===== src/rtl/fetch_queue_unit.sv =====
// rtl/fetch_queue_unit.sv - PC generation, imem read port and fetch queue toward decode
module fetch_queue_unit #(
    parameter int                   DataWidth    = 32,
    parameter int                   AddrWidth    = 10,
    parameter int                   FQ_DEPTH     = 4,
    parameter logic [DataWidth-1:0] RESET_VECTOR = '0
) (
    input  logic                 clock,
    input  logic                 reset,
    input  logic [1:0]           next_PC_sel,
    input  logic                 Branch,
    input  logic                 flush,
    input  logic [DataWidth-1:0] Branch_target,
    input  logic [DataWidth-1:0] Jal_target,
    input  logic [DataWidth-1:0] Jalr_target,
    output logic                 imem_req,
    output logic [AddrWidth-1:0] imem_addr,
    input  logic [DataWidth-1:0] imem_rdata,
    output logic                 fq_valid,
    input  logic                 fq_ready,
    output logic [DataWidth-1:0] PC_OUT,
    output logic [DataWidth-1:0] Inst_out,
    output logic                 misalign_trap,
    output logic [DataWidth-1:0] misalign_addr
);

    localparam int PtrW = $clog2(FQ_DEPTH);
    localparam int CntW = PtrW + 1;

    typedef enum logic {
        S_RUN  = 1'b0,
        S_HALT = 1'b1
    } state_t;

    state_t               r_state;
    state_t               w_state_next;
    logic [DataWidth-1:0] r_pc;
    logic                 r_inflight;
    logic [DataWidth-1:0] r_inflight_pc;
    logic [DataWidth-1:0] r_q_pc   [FQ_DEPTH];
    logic [DataWidth-1:0] r_q_inst [FQ_DEPTH];
    logic [PtrW-1:0]      r_wr_ptr;
    logic [PtrW-1:0]      r_rd_ptr;
    logic [CntW-1:0]      r_count;
    logic                 r_trap;
    logic [DataWidth-1:0] r_trap_addr;

    logic                 w_redirect;
    logic [DataWidth-1:0] w_target;
    logic                 w_misalign;
    logic                 w_kill;
    logic                 w_room;
    logic                 w_issue;
    logic                 w_push;
    logic                 w_pop;

    // Decode the redirect request and pick its target
    always_comb begin
        w_redirect = 1'b0;
        w_target   = Branch_target;
        case (next_PC_sel)
            2'b01: begin
                w_redirect = Branch;
                w_target   = Branch_target;
            end
            2'b10: begin
                w_redirect = 1'b1;
                w_target   = Jal_target;
            end
            2'b11: begin
                w_redirect = 1'b1;
                w_target   = Jalr_target;
            end
            default: begin
                w_redirect = 1'b0;
            end
        endcase
    end

    // Any redirect (aligned or not) or flush throws away queue and in-flight read
    assign w_misalign = w_redirect && (w_target[1:0] != 2'b00);
    assign w_kill     = w_redirect || flush;
    // Queued plus in-flight entries bound the issue rate so a response always has a slot
    assign w_room     = (r_count + CntW'(r_inflight)) < CntW'(FQ_DEPTH);
    assign w_push     = r_inflight && !w_kill;
    assign w_pop      = (r_count != '0) && fq_ready && !w_kill;

    // RUN/HALT state register
    always_ff @(posedge clock) begin
        if (reset) begin
            r_state <= S_RUN;
        end else begin
            r_state <= w_state_next;
        end
    end

    // Next state and issue decision
    always_comb begin
        w_state_next = r_state;
        w_issue      = 1'b0;
        case (r_state)
            S_RUN: begin
                if (w_misalign) begin
                    w_state_next = S_HALT;
                end else begin
                    w_issue = !reset && !w_kill && w_room;
                end
            end
            S_HALT: begin
                if (w_redirect && !w_misalign) begin
                    w_state_next = S_RUN;
                end
            end
            default: begin
                w_state_next = S_RUN;
            end
        endcase
    end

    // PC, in-flight tag and trap reporting
    always_ff @(posedge clock) begin
        if (reset) begin
            r_pc          <= RESET_VECTOR;
            r_inflight    <= 1'b0;
            r_inflight_pc <= '0;
            r_trap        <= 1'b0;
            r_trap_addr   <= '0;
        end else begin
            r_trap <= w_misalign;
            if (w_misalign) begin
                r_trap_addr <= w_target;
            end
            if (w_redirect && !w_misalign) begin
                r_pc <= w_target;
            end else if (w_issue) begin
                r_pc <= r_pc + DataWidth'(4);
            end
            r_inflight <= w_issue;
            if (w_issue) begin
                r_inflight_pc <= r_pc;
            end
        end
    end

    // Queue pointers and occupancy
    always_ff @(posedge clock) begin
        if (reset || w_kill) begin
            r_wr_ptr <= '0;
            r_rd_ptr <= '0;
            r_count  <= '0;
        end else begin
            if (w_push) begin
                r_wr_ptr <= r_wr_ptr + PtrW'(1);
            end
            if (w_pop) begin
                r_rd_ptr <= r_rd_ptr + PtrW'(1);
            end
            r_count <= r_count + CntW'(w_push) - CntW'(w_pop);
        end
    end

    // Queue storage; contents are meaningless while the count says empty
    always_ff @(posedge clock) begin
        if (w_push && !reset) begin
            r_q_pc[r_wr_ptr]   <= r_inflight_pc;
            r_q_inst[r_wr_ptr] <= imem_rdata;
        end
    end

    assign imem_req      = w_issue;
    assign imem_addr     = r_pc[AddrWidth+1:2];
    assign fq_valid      = (r_count != '0);
    assign PC_OUT        = fq_valid ? r_q_pc[r_rd_ptr] : '0;
    assign Inst_out      = fq_valid ? r_q_inst[r_rd_ptr] : '0;
    assign misalign_trap = r_trap;
    assign misalign_addr = r_trap_addr;

endmodule


===== config.mk =====
export PLATFORM = ihp-sg13g2
export DESIGN_NAME = fetch_queue_unit
export DESIGN_NICKNAME = d
export VERILOG_FILES = /design/src/rtl/fetch_queue_unit.sv
export SDC_FILE = /design/constraint.sdc
export NUM_CORES = 1
export LEC_CHECK = 0
export ABC_AREA = 1
export BUFFER_PORTS_ARGS = -buffer_cell sg13g2_buf_2
export CORE_MARGIN = 24
export CORE_UTILIZATION = 50
export DETAILED_ROUTE_END_ITERATION = 10
export PLACE_DENSITY = 0.78
export SLEW_MARGIN = 0
export SYNTH_ARGS = -nofsm -noshare
export SYNTH_HDL_FRONTEND = slang
export SYNTH_SLANG_ARGS = --single-unit

===== constraint.sdc =====
create_clock -name clock -period 6.5 [get_ports clock]
set_clock_uncertainty 0.15 [all_clocks]
set_input_delay 0.325 -clock clock [delete_from_list [all_inputs] [get_ports clock]]
set_output_delay 0.325 -clock clock [all_outputs]
set_load 0.02 [all_outputs]

==> report_table.html, run 1 <==
<table>
<tr><th>Metric</th><th>Value</th></tr>
<tr><th colspan="2">Clock network</th></tr>
<tr><td>Cts-stage hold buffer count</td><td>0</td></tr>
<tr><td>Count of buffers added by post-CTS timing repair for setup</td><td>0</td></tr>
<tr><td>Buffer cell driving the clock tree root</td><td>sg13g2_buf_8</td></tr>
<tr><td>Total clock buffers created by CTS</td><td>53</td></tr>
<tr><td>TritonCTS clock tree</td><td>built</td></tr>
<tr><td>Clock tree buffer depth</td><td>3</td></tr>
<tr><td>Clk sink count</td><td>352</td></tr>
<tr><td>H-tree levels</td><td>3</td></tr>
<tr><td>Clock latency of the later-clocked register in the worst-skew pair</td><td>0.32 ns</td></tr>
<tr><td>Clock transition at the registers of the reported paths</td><td>0.03 ns</td></tr>
<tr><td>Post-CTS sizing</td><td>0</td></tr>
<tr><th colspan="2">Cells and area</th></tr>
<tr><td>Most frequent cells in the layout</td><td>sg13g2_o21ai_1 (385), sg13g2_nand2_1 (374), sg13g2_dfrbpq_1 (352), sg13g2_tiehi (352), sg13g2_buf_2 (241)</td></tr>
<tr><td>Final instance count without filler cells</td><td>2726</td></tr>
<tr><td>Proportion of layout cells with a drive suffix above 1</td><td>11.3%</td></tr>
<tr><td>Layout-stage area growth over the synthesis result</td><td>24.1%</td></tr>
<tr><td>Number of antenna cells inserted</td><td>0</td></tr>
<tr><td>Most common cell after layout, fill and taps aside</td><td>sg13g2_o21ai_1</td></tr>
<tr><td>Total number of nets in the final design</td><td>2859</td></tr>
<tr><th colspan="2">GRT</th></tr>
<tr><td>Initial antenna violation count</td><td>0</td></tr>
<tr><td>Vias in the first global route</td><td>15621</td></tr>
<tr><td>GR Overflow Total</td><td>0</td></tr>
<tr><td>GR Util All Layers</td><td>9.19%</td></tr>
<tr><td>Wire length of the first global-routing pass</td><td>99.3 mm</td></tr>
<tr><td>Pin count of the biggest net entering global routing</td><td>9</td></tr>
<tr><th colspan="2">Worst setup path</th></tr>
<tr><td>Peak fanout along the critical path</td><td>5</td></tr>
<tr><td>Data arrival time at the worst-slack endpoint</td><td>2.92 ns</td></tr>
<tr><td>Worst Path Required</td><td>6.55 ns</td></tr>
<tr><td>Type of origin of the critical path</td><td>flop</td></tr>
<tr><td>Cells on worst reg2reg path</td><td>14</td></tr>
<tr><td>CP max-delay cell</td><td>sg13g2_nand4_1</td></tr>
<tr><td>Endpoint type of the worst setup path</td><td>flop</td></tr>
<tr><td>Critical path's most frequent cell</td><td>sg13g2_nor3_2</td></tr>
<tr><td>CP peak stage delay</td><td>0.27 ns</td></tr>
<tr><td>Crit path kind</td><td>reg -&gt; reg</td></tr>
<tr><td>Crit-path cells</td><td>nand2_2 &gt; nor3_2 &gt; nand4_1 &gt; nor3_2 &gt; nand4_1 &gt; nor3_2 &gt; nand4_1 &gt; nor3_2 &gt; nand4_1 &gt; nor3_2 &gt; nand3_1 &gt; nand2_1 &gt; nand3_1 &gt; a21oi_2</td></tr>
<tr><th colspan="2">Synth</th></tr>
<tr><td>Netlist cell types</td><td>27</td></tr>
<tr><td>Most common flop cell mapped by yosys</td><td>sg13g2_dfrbpq_1</td></tr>
<tr><td>Post-synthesis cell count</td><td>2028</td></tr>
<tr><td>Synth Cell Area</td><td>31000 um^2</td></tr>
<tr><td>Mean post-synth cell area</td><td>15.3 um^2</td></tr>
<tr><td>Warnings, synthesis</td><td>1</td></tr>
<tr><td>Synth Register Bits</td><td>352</td></tr>
<tr><td>Sequential fraction of the synthesis area</td><td>55.7%</td></tr>
<tr><th colspan="2">Timing</th></tr>
<tr><td>Final count of pins violating max slew</td><td>0</td></tr>
<tr><td>Final critical-path required period</td><td>2.87 ns</td></tr>
<tr><td>Max Freq</td><td>0.348 GHz</td></tr>
<tr><td>Worst rel slew slack</td><td>72.1%</td></tr>
<tr><td>Number of hold violations in the final report</td><td>0</td></tr>
<tr><td>Worst path setup slack after routing</td><td>3.63 ns</td></tr>
<tr><td>Slew @ Worst Pin</td><td>0.700 ns</td></tr>
<tr><td>Setup Viol. Count Final</td><td>0</td></tr>
<tr><td>Number of max-fanout violations in the final report</td><td>0</td></tr>
<tr><td>Setup repair after global routing missed its margin</td><td>no</td></tr>
<tr><td>Final period util</td><td>44.2%</td></tr>
<tr><td>Total negative slack</td><td>0 ns</td></tr>
<tr><th colspan="2">Die</th></tr>
<tr><td>Starting Density</td><td>50.7%</td></tr>
<tr><td>I/O Pins</td><td>244</td></tr>
<tr><td>Rows</td><td>65</td></tr>
<tr><td>Taps Inserted</td><td>0</td></tr>
<tr><td>Floorplan die width</td><td>297 um</td></tr>
<tr><td>Die outline area</td><td>88100 um^2</td></tr>
<tr><td>Core region area</td><td>61100 um^2</td></tr>
<tr><td>Height of the chip</td><td>297 um</td></tr>
<tr><th colspan="2">Detailed routing</th></tr>
<tr><td>Number of optimization iterations in the first detailed-route pass</td><td>5</td></tr>
<tr><td>Total number of vias</td><td>14981</td></tr>
<tr><td>DRC violation count after routing</td><td>0</td></tr>
<tr><td>Vias per inst</td><td>5.50</td></tr>
<tr><td>Iter 0 DRT Violations</td><td>674</td></tr>
<tr><td>Detailed-route wire length per cell</td><td>23.2 um</td></tr>
<tr><td>Top sig layer</td><td>Metal4</td></tr>
<tr><td>Remaining antenna violation count</td><td>0</td></tr>
<tr><td>Final WL</td><td>63.3 mm</td></tr>
<tr><td>Metal3 wire length</td><td>30.6 mm</td></tr>
<tr><td>Routed length on Metal4</td><td>1.36 mm</td></tr>
<tr><td>Metal2 layer wirelength in the final routing</td><td>31.4 mm</td></tr>
<tr><th colspan="2">Pwr</th></tr>
<tr><td>Leak</td><td>1620 nW</td></tr>
<tr><td>Switching part of the total power</td><td>15.6%</td></tr>
<tr><td>Int Power</td><td>4.27 mW</td></tr>
<tr><td>Pwr Density</td><td>132 nW/um^2</td></tr>
<tr><td>Part of the power in registers</td><td>60.1%</td></tr>
<tr><td>Power dissipated by switching net loads</td><td>0.788 mW</td></tr>
<tr><td>Clock Power Share</td><td>35.3%</td></tr>
<tr><td>Overall power</td><td>5.06 mW</td></tr>
<tr><td>Part of the power in combinational logic</td><td>4.6%</td></tr>
<tr><td>Worst VDD drop</td><td>0.00460 V</td></tr>
<tr><th colspan="2">Worst hold path</th></tr>
<tr><td>Worst Hold Depth</td><td>2</td></tr>
<tr><td>Hold crit path type</td><td>in -&gt; reg</td></tr>
<tr><th colspan="2">Place</th></tr>
<tr><td>Place WS</td><td>3.43 ns</td></tr>
<tr><td>Final estimated routing congestion in global placement</td><td>0.599</td></tr>
<tr><td>Placed cells</td><td>2669</td></tr>
<tr><td>Detailed placement HPWL</td><td>50.6 mm</td></tr>
<tr><td>IO Port Bufs</td><td>241</td></tr>
<tr><th colspan="2">Run status</th></tr>
<tr><td>Status</td><td>finished, final reports clean</td></tr>
<tr><th colspan="2">Job</th></tr>
<tr><td>Number of violations of the max-capacitance limit</td><td>0</td></tr>
</table>
==> stage by stage <==
step	util (%)	hold WS [ns]	area, um^2
global placement	59.0	0.125	36000
finish	62.9	0.0441	38400
floorplan	-	0.116	33500
detailed placement	59.0	0.129	36000
CTS	62.9	0.0165	38400
global route	62.9	0.0189	38400
==> cells in the mapped netlist (7+ instances only) <==
library cell	number	share of area (%)
sg13g2_buf_1	155	3.6
sg13g2_nand2b_1	129	3.8
sg13g2_inv_1	199	3.5
sg13g2_and3_1	14	0.57
sg13g2_a21oi_1	201	5.9
sg13g2_o21ai_1	385	11
sg13g2_nor2_1	23	0.54
sg13g2_dfrbpq_1	352	56
sg13g2_nand2_1	374	8.8
sg13g2_a22oi_1	23	0.81
sg13g2_nand3_1	122	3.6
sg13g2_nor3_1	7	0.21
sg13g2_xnor2_1	9	0.42
==> worst paths after layout <==
path / startpoint / to / slack [ns]
worst max register to register: r_pc[3] / r_pc[31] / 3.63
worst min register to register: r_q_inst[1][24] / r_q_inst[1][24] / 0.13
worst min-delay path: reset / r_pc[12] / 0.04
worst max-delay path: r_pc[3] / r_pc[31] / 3.63
==> cells by family after synthesis <==
group           count (synthesis)  share of synthesized area [%]
simple gates                  690                           18.2
compound gates                614                           18.2
buf+inv                       358                           7.26
flops                         352                           55.7
xor+xnor                       12                          0.563
other cells                     2                         0.0469
==> flip-flops by register name, indices dropped and copies added, names as in the netlist, named ones only <==
signal and flops:
r_q_inst 128, r_inflight_pc 30, r_q_pc 120, r_state 1
r_wr_ptr 2, r_pc 30, misalign_trap 1, misalign_addr 32
r_count 3, r_inflight 1, r_rd_ptr 2
==> power groups by stage <==
stage | clock, mW | combinational, mW | sequential (mW)
finish | 1.78 | 0.233 | 3.04
global route | 1.88 | 0.261 | 3.04
CTS | 1.80 | 0.228 | 3.04
detailed placement | 0 | 0.227 | 3.07
global placement | 0 | 0.220 | 3.06
floorplan | 0 | 0.132 | 3.07
==> metal layers <==
layer   up-vias  track usage [%]
Metal5        -                0
Metal1     7978                -
Metal2     6689             21.2
Metal4        0                0
Metal3      314             16.0
==> critical path, delay by kind of cell (launching register included) <==
kind	cells	cell delay (ns)
AO/OA/AOI/OAI	1	0.08
flip-flops	1	0.24
AND/OR/NAND/NOR	13	2.29
==> area by class of cell <==
cell class / instances / area [um^2]
clock buffers: 57 / 2390
fillers: 3162 / 22700
inverters: 201 / 1100
multi-input cells: 1316 / 11500
flip-flops and latches: 352 / 17200
tie cells: 354 / 2570
repair buffers: 446 / 3670
No activity file was read; power rests on OpenSTA's default activity.
==> run 2, diff against run 1 <==
--- a/config.mk
+++ b/config.mk
@@ -5,12 +5,12 @@
 export SDC_FILE = /design/constraint.sdc
 export NUM_CORES = 1
 export LEC_CHECK = 0
-export ABC_AREA = 1
+export ABC_AREA = 0
 export BUFFER_PORTS_ARGS = -buffer_cell sg13g2_buf_2
 export CORE_MARGIN = 24
 export CORE_UTILIZATION = 50
 export DETAILED_ROUTE_END_ITERATION = 10
-export PLACE_DENSITY = 0.78
+export PLACE_DENSITY = 0.8
 export SLEW_MARGIN = 0
 export SYNTH_ARGS = -nofsm -noshare
 export SYNTH_HDL_FRONTEND = slang
==> constraint.sdc (replaced) <==
create_clock -name clock -period 2.5 [get_ports clock]
set_clock_uncertainty 0.15 [all_clocks]
set_input_delay 0.125 -clock clock [delete_from_list [all_inputs] [get_ports clock]]
set_output_delay 0.125 -clock clock [all_outputs]
set_load 0.02 [all_outputs]
==> run 2 against run 1 <==
  * Wire length increased by 1.3%
  * Core utilization increased by 0.64 points
  * Clock power increased to 2.6 times the previous value
  * First-iteration DRC count decreased by 25%
  * Combinational power increased to 2.9 times the previous value
  * Hold slack got worse by 0.020 ns
  * Via count decreased by 17%
  * Sequential share of layout area decreased by 0.96 points
  * Non-clock buffer count increased by 4
  * Largest cell class unchanged
==> report_table.html, run 2 <==
<table>
<tr><th>Metric</th><th>Value</th></tr>
<tr><th colspan="2">Die</th></tr>
<tr><td>Core region area</td><td>61800 um^2 (+1.2%)</td></tr>
<tr><td>I/O Pins</td><td>244 (unchanged)</td></tr>
<tr><td>Die outline area</td><td>89800 um^2 (+2.0%)</td></tr>
<tr><td>Taps Inserted</td><td>0 (unchanged)</td></tr>
<tr><td>Rows</td><td>65 (unchanged)</td></tr>
<tr><td>Height of the chip</td><td>300 um (+0.97%)</td></tr>
<tr><td>Floorplan die width</td><td>300 um (+0.97%)</td></tr>
<tr><td>Starting Density</td><td>51.3% (+0.59 points)</td></tr>
<tr><th colspan="2">Clock network</th></tr>
<tr><td>Post-CTS sizing</td><td>0 (unchanged)</td></tr>
<tr><td>Total clock buffers created by CTS</td><td>53 (unchanged)</td></tr>
<tr><td>Cts-stage hold buffer count</td><td>55 (+55)</td></tr>
<tr><td>TritonCTS clock tree</td><td>built</td></tr>
<tr><td>Clock transition at the registers of the reported paths</td><td>0.03 ns (about the same)</td></tr>
<tr><td>Clock latency of the later-clocked register in the worst-skew pair</td><td>0.32 ns (about the same)</td></tr>
<tr><td>Clock tree buffer depth</td><td>3 (unchanged)</td></tr>
<tr><td>Clk sink count</td><td>352 (unchanged)</td></tr>
<tr><td>H-tree levels</td><td>3 (unchanged)</td></tr>
<tr><td>Count of buffers added by post-CTS timing repair for setup</td><td>0 (unchanged)</td></tr>
<tr><td>Buffer cell driving the clock tree root</td><td>sg13g2_buf_8</td></tr>
<tr><th colspan="2">Job</th></tr>
<tr><td>Number of violations of the max-capacitance limit</td><td>0 (unchanged)</td></tr>
<tr><th colspan="2">Worst setup path</th></tr>
<tr><td>Peak fanout along the critical path</td><td>8 (+3)</td></tr>
<tr><td>Endpoint type of the worst setup path</td><td>output pin</td></tr>
<tr><td>Data arrival time at the worst-slack endpoint</td><td>1.74 ns (-1.18 ns)</td></tr>
<tr><td>Crit path kind</td><td>reg -&gt; out</td></tr>
<tr><td>Type of origin of the critical path</td><td>flop</td></tr>
<tr><td>Cells on worst reg2reg path</td><td>9 (-5)</td></tr>
<tr><td>Worst Path Required</td><td>2.23 ns (-4.32 ns)</td></tr>
<tr><td>Worst r2r src</td><td>r_count[0]</td></tr>
<tr><th colspan="2">Synth</th></tr>
<tr><td>Leading cell type by number of instances after synthesis</td><td>sg13g2_dfrbpq_1</td></tr>
<tr><td>Synth Register Bits</td><td>352 (unchanged)</td></tr>
<tr><td>Parity-gate share of the synthesized area counting xor and xnor cells</td><td>0.779% (+0.22 points)</td></tr>
<tr><td>Fraction of synthesized area in multiplexers</td><td>22.6% (+23 points)</td></tr>
<tr><td>Mean post-synth cell area</td><td>22.2 um^2 (+46%)</td></tr>
<tr><td>Main combinational cell family by area after synthesis</td><td>multiplexers</td></tr>
<tr><td>Synth Cell Area</td><td>31700 um^2 (+2.3%)</td></tr>
<tr><td>Netlist cell types</td><td>39 (+44%)</td></tr>
<tr><td>Top cell type's share of synthesized area</td><td>54.4% (-1.3 points)</td></tr>
<tr><td>Sequential fraction of the synthesis area</td><td>54.4% (-1.3 points)</td></tr>
<tr><td>Post-synthesis cell count</td><td>1425 (-30%)</td></tr>
<tr><td>Most common library cells after synthesis</td><td>sg13g2_dfrbpq_1 (352), sg13g2_mux2_1 (265), sg13g2_a21oi_1 (124)</td></tr>
<tr><td>Most common flop cell mapped by yosys</td><td>sg13g2_dfrbpq_1</td></tr>
<tr><td>Main area contributors after synthesis</td><td>sg13g2_dfrbpq_1 (54%), sg13g2_mux2_1 (15%), sg13g2_mux4_1 (7.5%), sg13g2_a21oi_1 (3.6%), sg13g2_nand2_1 (2.2%)</td></tr>
<tr><td>Simple-gate area share of the yosys netlist</td><td>10.4% (-7.8 points)</td></tr>
<tr><td>Complex-gate fraction of the synthesized area</td><td>6.30% (-12 points)</td></tr>
<tr><td>Warnings, synthesis</td><td>1 (unchanged)</td></tr>
<tr><td>Library cell occupying the most area in the post-synthesis netlist</td><td>sg13g2_dfrbpq_1</td></tr>
<tr><th colspan="2">Place</th></tr>
<tr><td>Place WS</td><td>0.569 ns (-2.86 ns)</td></tr>
<tr><td>IO Port Bufs</td><td>241 (unchanged)</td></tr>
<tr><td>Final estimated routing congestion in global placement</td><td>0.618 (+3.2%)</td></tr>
<tr><td>Post-DP Area</td><td>36000 um^2 (-0.16%)</td></tr>
<tr><td>Detailed placement HPWL</td><td>48.9 mm (-3.3%)</td></tr>
<tr><td>Placed cells</td><td>2031 (-24%)</td></tr>
<tr><th colspan="2">GRT</th></tr>
<tr><td>GR Util All Layers</td><td>9.22% (+0.025 points)</td></tr>
<tr><td>Vias in the first global route</td><td>13550 (-13%)</td></tr>
<tr><td>Initial antenna violation count</td><td>0 (unchanged)</td></tr>
<tr><td>Wire length of the first global-routing pass</td><td>98.1 mm (-1.2%)</td></tr>
<tr><td>GR Overflow Total</td><td>0 (unchanged)</td></tr>
<tr><td>Pin count of the biggest net entering global routing</td><td>9 (unchanged)</td></tr>
<tr><th colspan="2">Cells and area</th></tr>
<tr><td>Number of flip-flops in the largest register</td><td>128 (unchanged)</td></tr>
<tr><td>Most frequent cells in the layout</td><td>sg13g2_dfrbpq_1 (352), sg13g2_tiehi (352), sg13g2_mux2_1 (265)</td></tr>
<tr><td>Proportion of layout cells with a drive suffix above 1</td><td>15.4% (+4.2 points)</td></tr>
<tr><td>Layout-stage area growth over the synthesis result</td><td>23.9%</td></tr>
<tr><td>Total number of nets in the final design</td><td>2276 (-20%)</td></tr>
<tr><td>Number of antenna cells inserted</td><td>0 (unchanged)</td></tr>
<tr><td>Layout Cell Area excl Fill</td><td>39300 um^2 (+2.2%)</td></tr>
<tr><td>Final instance count without filler cells</td><td>2143 (-21%)</td></tr>
<tr><td>Post-route core utilization</td><td>63.5% (+0.64 points)</td></tr>
<tr><td>Top reg by flops</td><td>r_q_inst</td></tr>
<tr><td>Fill cell count</td><td>2757 (-13%)</td></tr>
<tr><th colspan="2">Worst hold path</th></tr>
<tr><td>Worst Hold Depth</td><td>5 (+3)</td></tr>
<tr><td>Worst hold path startpoint</td><td>Jalr_target[7]</td></tr>
<tr><td>Hold crit path type</td><td>in -&gt; reg</td></tr>
<tr><th colspan="2">Detailed routing</th></tr>
<tr><td>Vias per inst</td><td>5.81 (+5.7%)</td></tr>
<tr><td>DRC violation count after routing</td><td>0 (unchanged)</td></tr>
<tr><td>Number of optimization iterations in the first detailed-route pass</td><td>4 (-1)</td></tr>
<tr><td>Iter 0 DRT Violations</td><td>503 (-25%)</td></tr>
<tr><td>Final WL</td><td>64.1 mm (+1.3%)</td></tr>
<tr><td>Detailed-route wire length per cell</td><td>29.9 um (+29%)</td></tr>
<tr><td>Remaining antenna violation count</td><td>0 (unchanged)</td></tr>
<tr><td>Total number of vias</td><td>12453 (-17%)</td></tr>
<tr><th colspan="2">Pwr</th></tr>
<tr><td>Worst VDD drop</td><td>0.00500 V (+8.6%)</td></tr>
<tr><td>Pwr Density</td><td>336 nW/um^2 (+160%)</td></tr>
<tr><td>Leak</td><td>1700 nW (+5.4%)</td></tr>
<tr><th colspan="2">Timing</th></tr>
<tr><td>Worst rel slew slack</td><td>82.9% (+11 points)</td></tr>
<tr><td>Number of max-fanout violations in the final report</td><td>0 (unchanged)</td></tr>
<tr><td>Total negative slack</td><td>0 ns (unchanged)</td></tr>
<tr><td>Number of hold violations in the final report</td><td>0 (unchanged)</td></tr>
<tr><td>Final period util</td><td>80.5%</td></tr>
<tr><td>Slew @ Worst Pin</td><td>0.430 ns (-0.271 ns)</td></tr>
<tr><td>Worst path setup slack after routing</td><td>0.487 ns (-3.14 ns)</td></tr>
<tr><td>Setup repair after global routing missed its margin</td><td>no</td></tr>
<tr><td>Max Freq</td><td>0.497 GHz</td></tr>
<tr><td>Setup Viol. Count Final</td><td>0 (unchanged)</td></tr>
<tr><td>Final count of pins violating max slew</td><td>0 (unchanged)</td></tr>
<tr><td>Final critical-path required period</td><td>2.01 ns</td></tr>
<tr><th colspan="2">Run status</th></tr>
<tr><td>Status</td><td>finished, final reports clean</td></tr>
</table>
run 2: final cells by class:
| type | instances | area [um^2] | share of cell area [%] |
|---|---|---|---|
| clock buffers | 57 | 2390 | 6.08 |
| tie cells | 354 | 2570 | 6.54 |
| inverters | 16 | 88.9 | 0.226 |
| repair buffers | 450 | 4270 | 10.9 |
| flip-flops and latches | 352 | 17200 | 43.9 |
| multi-input cells | 914 | 12700 | 32.4 |
run 2: path summary, 6_finish.rpt:
kind / to / slack, ns
setup reg to reg: r_inflight_pc[6] / 0.57
hold reg to reg: misalign_addr[20] / 0.15
setup / recovery: Inst_out[5] / 0.49
hold / removal: r_pc[7] / 0.02
run 2: metrics by stage:
| step | power [mW] | hold slack, ns |
|---|---|---|
| 3_3_place_gp | 8.52 | 0.133 |
| 5_1_grt | 13.5 | 0.0166 |
| 6_report | 13.2 | 0.0237 |
| 4_1_cts | 13.2 | 0.000549 |
| 3_5_place_dp | 8.54 | 0.139 |
| 2_1_floorplan | 8.32 | 0.104 |
run 2: critical path, stage by stage (launching register included):
cell             delay, ns
sg13g2_dfrbpq_1       0.39
sg13g2_buf_4          0.27
sg13g2_buf_1          0.26
sg13g2_mux4_1         0.32
sg13g2_and2_1         0.09
sg13g2_buf_2          0.09
run 2: kinds of logic after synthesis:
kind of cell | Yosys count
other cells | 2
flops | 352
buf+inv | 157
mux | 327
compound gates | 207
simple gates | 363
xor+xnor | 17
run 2: power breakdown:
group,internal [mW],switching (mW)
Combinational,0.305,0.361
Sequential,7.82,0.0728
Clock,3.04,1.62
Total,11.2,2.05
run 2: metal layers:
metal	vias up	track usage, %	wire (um)
Metal5	-	0	49
Metal4	2	0.0429	1310
Metal1	6510	-	-
Metal3	219	15.6	30200
Metal2	5722	21.9	32600
==> run 3, diff against run 2 <==
--- a/config.mk
+++ b/config.mk
@@ -5,12 +5,12 @@
 export SDC_FILE = /design/constraint.sdc
 export NUM_CORES = 1
 export LEC_CHECK = 0
-export ABC_AREA = 0
+export ABC_AREA = 1
 export BUFFER_PORTS_ARGS = -buffer_cell sg13g2_buf_2
 export CORE_MARGIN = 24
 export CORE_UTILIZATION = 50
 export DETAILED_ROUTE_END_ITERATION = 10
-export PLACE_DENSITY = 0.8
+export PLACE_DENSITY = 0.78
 export SLEW_MARGIN = 0
 export SYNTH_ARGS = -nofsm -noshare
 export SYNTH_HDL_FRONTEND = slang
==> constraint.sdc (replaced) <==
create_clock -name clock -period 2.1 [get_ports clock]
set_clock_uncertainty 0.15 [all_clocks]
set_input_delay 0.105 -clock clock [delete_from_list [all_inputs] [get_ports clock]]
set_output_delay 0.105 -clock clock [all_outputs]
set_load 0.02 [all_outputs]
==> run 3 against run 2 <==
  * The run now ends with setup timing unresolved
  * Die area down 1.9%
  * Design area up 4.6%
  * Worst setup slack worse by 0.69 ns
  * Register-to-register slack worse by 0.77 ns
  * Count of clock-buffer cells in the layout unchanged
  * Final cell count up 37%
  * Core utilization up 3.7 points
  * Critical path depth up 20
  * Global-route usage up 0.75 points
  * Hold slack worse by 0.0020 ns
  * Sequential share of layout area down 1.9 points
  * Non-clock buffer count up 209
==> report_table.html, run 3 (same netlist as run 1, synthesis figures left out) <==
<table>
<tr><th>Metric</th><th>Value</th></tr>
<tr><th colspan="2">Timing</th></tr>
<tr><td>Final critical-path required period</td><td>2.30 ns</td></tr>
<tr><td>Setup Viol. Count Final</td><td>8 (+8)</td></tr>
<tr><td>Slew @ Worst Pin</td><td>0.328 ns (-0.102 ns)</td></tr>
<tr><td>Max Freq</td><td>0.434 GHz</td></tr>
<tr><td>Setup repair after global routing missed its margin</td><td>yes</td></tr>
<tr><td>Worst rel slew slack</td><td>86.9% (+4.0 points)</td></tr>
<tr><td>Final period util</td><td>110%</td></tr>
<tr><td>Number of hold violations in the final report</td><td>0 (unchanged)</td></tr>
<tr><td>Worst path setup slack after routing</td><td>-0.202 ns (-0.689 ns)</td></tr>
<tr><td>Number of max-fanout violations in the final report</td><td>0 (unchanged)</td></tr>
<tr><td>Final count of pins violating max slew</td><td>0 (unchanged)</td></tr>
<tr><th colspan="2">Cells and area</th></tr>
<tr><td>Fill cell count</td><td>2936 (+6.5%)</td></tr>
<tr><td>Most common cell after layout, fill and taps aside</td><td>sg13g2_o21ai_1</td></tr>
<tr><td>Number of antenna cells inserted</td><td>0 (unchanged)</td></tr>
<tr><td>Register cell area after layout</td><td>17200 um^2 (about the same)</td></tr>
<tr><td>Number of flip-flops in the largest register</td><td>128 (unchanged)</td></tr>
<tr><td>Top reg by flops</td><td>r_q_inst</td></tr>
<tr><td>Proportion of layout cells with a drive suffix above 1</td><td>11.8% (-3.6 points)</td></tr>
<tr><td>Area of combinational cells with multiple inputs</td><td>11500 um^2 (-9.6%)</td></tr>
<tr><td>Layout Cell Area excl Fill</td><td>41100 um^2 (+4.6%)</td></tr>
<tr><td>Total number of nets in the final design</td><td>3072 (+35%)</td></tr>
<tr><td>Layout-stage area growth over the synthesis result</td><td>32.7%</td></tr>
<tr><td>Most frequent cells in the layout</td><td>sg13g2_o21ai_1 (385), sg13g2_nand2_1 (372), sg13g2_tiehi (352)</td></tr>
<tr><th colspan="2">GRT</th></tr>
<tr><td>Wire length of the first global-routing pass</td><td>108 mm (+9.6%)</td></tr>
<tr><td>Pin count of the biggest net entering global routing</td><td>9 (unchanged)</td></tr>
<tr><td>Global routing Metal4 resource utilization</td><td>0.207% (+0.16 points)</td></tr>
<tr><td>GR Overflow Total</td><td>0 (unchanged)</td></tr>
<tr><td>GR Util All Layers</td><td>9.97% (+0.75 points)</td></tr>
<tr><td>Metal2 Usage GRT</td><td>24.0% (+2.2 points)</td></tr>
<tr><td>Grt Metal3 use</td><td>16.4% (+0.82 points)</td></tr>
<tr><td>Busiest grt layer</td><td>Metal2</td></tr>
<tr><td>Vias in the first global route</td><td>16441 (+21%)</td></tr>
<tr><td>Initial antenna violation count</td><td>0 (unchanged)</td></tr>
<tr><th colspan="2">Detailed routing</th></tr>
<tr><td>Metal3 wire length</td><td>31.7 mm (+4.8%)</td></tr>
<tr><td>Number of optimization iterations in the first detailed-route pass</td><td>5 (+1)</td></tr>
<tr><td>DRC violation count after routing</td><td>0 (unchanged)</td></tr>
<tr><td>Final WL</td><td>70.1 mm (+9.3%)</td></tr>
<tr><td>Remaining antenna violation count</td><td>0 (unchanged)</td></tr>
<tr><td>Total number of vias</td><td>16333 (+31%)</td></tr>
<tr><td>Vias per inst</td><td>5.56 (-4.4%)</td></tr>
<tr><td>Detailed-route wire length per cell</td><td>23.9 um (-20%)</td></tr>
<tr><td>Iter 0 DRT Violations</td><td>928 (+84%)</td></tr>
<tr><td>Routed length on Metal4</td><td>2.79 mm (+110%)</td></tr>
<tr><td>Metal2 layer wirelength in the final routing</td><td>35.6 mm (+9.3%)</td></tr>
<tr><th colspan="2">Job</th></tr>
<tr><td>Number of violations of the max-capacitance limit</td><td>0 (unchanged)</td></tr>
<tr><th colspan="2">Place</th></tr>
<tr><td>Final estimated routing congestion in global placement</td><td>0.608 (-1.6%)</td></tr>
<tr><td>IO Port Bufs</td><td>241 (unchanged)</td></tr>
<tr><td>Post-DP Area</td><td>36600 um^2 (+1.7%)</td></tr>
<tr><td>Detailed placement HPWL</td><td>51.2 mm (+4.8%)</td></tr>
<tr><th colspan="2">Die</th></tr>
<tr><td>Die outline area</td><td>88100 um^2 (-1.9%)</td></tr>
<tr><td>I/O Pins</td><td>244 (unchanged)</td></tr>
<tr><td>Rows</td><td>65 (unchanged)</td></tr>
<tr><td>Core region area</td><td>61100 um^2 (-1.1%)</td></tr>
<tr><td>Floorplan die width</td><td>297 um (-0.96%)</td></tr>
<tr><td>Height of the chip</td><td>297 um (-0.96%)</td></tr>
<tr><td>Starting Density</td><td>50.7% (-0.59 points)</td></tr>
<tr><td>Taps Inserted</td><td>0 (unchanged)</td></tr>
<tr><th colspan="2">Worst setup path</th></tr>
<tr><td>CP peak stage delay</td><td>0.19 ns (-0.20 ns)</td></tr>
<tr><td>Critical path's most frequent cell</td><td>sg13g2_buf_1</td></tr>
<tr><td>CP max-delay cell</td><td>sg13g2_dfrbpq_2</td></tr>
<tr><td>Endpoint type of the worst setup path</td><td>flop</td></tr>
<tr><td>Data arrival time at the worst-slack endpoint</td><td>2.34 ns (+0.60 ns)</td></tr>
<tr><td>Peak fanout along the critical path</td><td>2 (-6)</td></tr>
<tr><td>Worst Path Required</td><td>2.14 ns (-0.09 ns)</td></tr>
<tr><td>Crit path kind</td><td>reg -&gt; reg</td></tr>
<tr><td>Type of origin of the critical path</td><td>flop</td></tr>
<tr><th colspan="2">Pwr</th></tr>
<tr><td>Overall power</td><td>15.9 mW (+20%)</td></tr>
<tr><td>Leak</td><td>1520 nW (-11%)</td></tr>
<tr><td>Pwr Density</td><td>387 nW/um^2 (+15%)</td></tr>
<tr><td>Worst VDD drop</td><td>0.0144 V (+190%)</td></tr>
<tr><th colspan="2">Clock network</th></tr>
<tr><td>Total clock buffers created by CTS</td><td>53 (unchanged)</td></tr>
<tr><td>Clock latency of the later-clocked register in the worst-skew pair</td><td>0.32 ns (about the same)</td></tr>
<tr><td>TritonCTS clock tree</td><td>built</td></tr>
<tr><td>Clock tree buffer depth</td><td>3 (unchanged)</td></tr>
<tr><td>Clock transition at the registers of the reported paths</td><td>0.03 ns (about the same)</td></tr>
<tr><td>Buffer cell driving the clock tree root</td><td>sg13g2_buf_8</td></tr>
<tr><td>Clk sink count</td><td>352 (unchanged)</td></tr>
<tr><td>H-tree levels</td><td>3 (unchanged)</td></tr>
<tr><th colspan="2">Run status</th></tr>
<tr><td>Status</td><td>finished, violations left</td></tr>
<tr><td>Violations in the final reports</td><td>setup timing</td></tr>
<tr><th colspan="2">Worst hold path</th></tr>
<tr><td>Hold crit path type</td><td>in -&gt; reg</td></tr>
</table>
[run 3: changes by cell type in the layout (fill, tap and decap cells not counted), sizes merged, moves of 50 or more]
cell / delta
nand3: +90
inv: +185
dlygate4sd3: +50
o21ai: +341
a21oi: +77
mux2: -265
and2: -69
mux4: -62
buf: +159
nand2b: +128
nand2: +277
[run 3: worst paths after layout]
check,from,end,slack [ns],cells past startpoint
max,r_pc[3],r_pc[5],-0.20,25
min,Branch_target[16],r_pc[16],0.02,4
max reg2reg,r_pc[3],r_pc[5],-0.20,25
min reg2reg,r_q_inst[0][3],r_q_inst[0][3],0.13,2
[run 3: timing repair]
item / in CTS / in global routing
hold buffers: 105 / 0
setup buffers: 11 / 41
resized for setup: 2 / 9
pin swaps: 1 / 5
endpoints found under the hold margin: 178 / 0
setup endpoints to repair: 28 / 32
[run 3: metal layers]
layer / vias up / part of all wire (%)
Metal1: 8417 / -
Metal2: 7441 / 51
Metal3: 465 / 45
Metal4: 10 / 4.0
Metal5: - / 0.080
[run 3: layout make-up]
cell class	count	share of cell area, %
repair buffers	659	15.3
tie cells	354	6.25
multi-input cells	1316	28.0
inverters	201	2.69
clock buffers	57	5.82
flip-flops and latches	352	42.0
[run 3: critical path, delay by kind of cell, from the launching register on]
kind,cells,cell delay (ns)
buffers and inverters,20,1.34
and+or+nand+nor,2,0.19
AOI/OAI and AO/OA,3,0.28
DFF,1,0.19
[run 3: through the flow]
step           util (%)  setup WS [ns]  cells  hold WS, ns  TNS [ns]
2_1_floorplan         -         -0.245   2380        0.107     -1.14
3_3_place_gp       59.9        -0.0354   2730        0.124   -0.0412
3_5_place_dp       59.9        -0.0847   2732        0.128    -0.196
4_1_cts            66.8        -0.0327   2905      0.00236    -0.103
5_1_grt            67.2         -0.303   2939       0.0159     -2.39
6_report           67.2         -0.202   2939       0.0217    -0.776
[run 3: power breakdown]
| part | switching [mW] | total [mW] | internal, mW |
|---|---|---|---|
| clock network | 1.96 | 5.58 | 3.62 |
| registers | 0.0723 | 9.41 | 9.34 |
| logic | 0.522 | 0.933 | 0.410 |
| total | 2.55 | 15.9 | 13.4 |
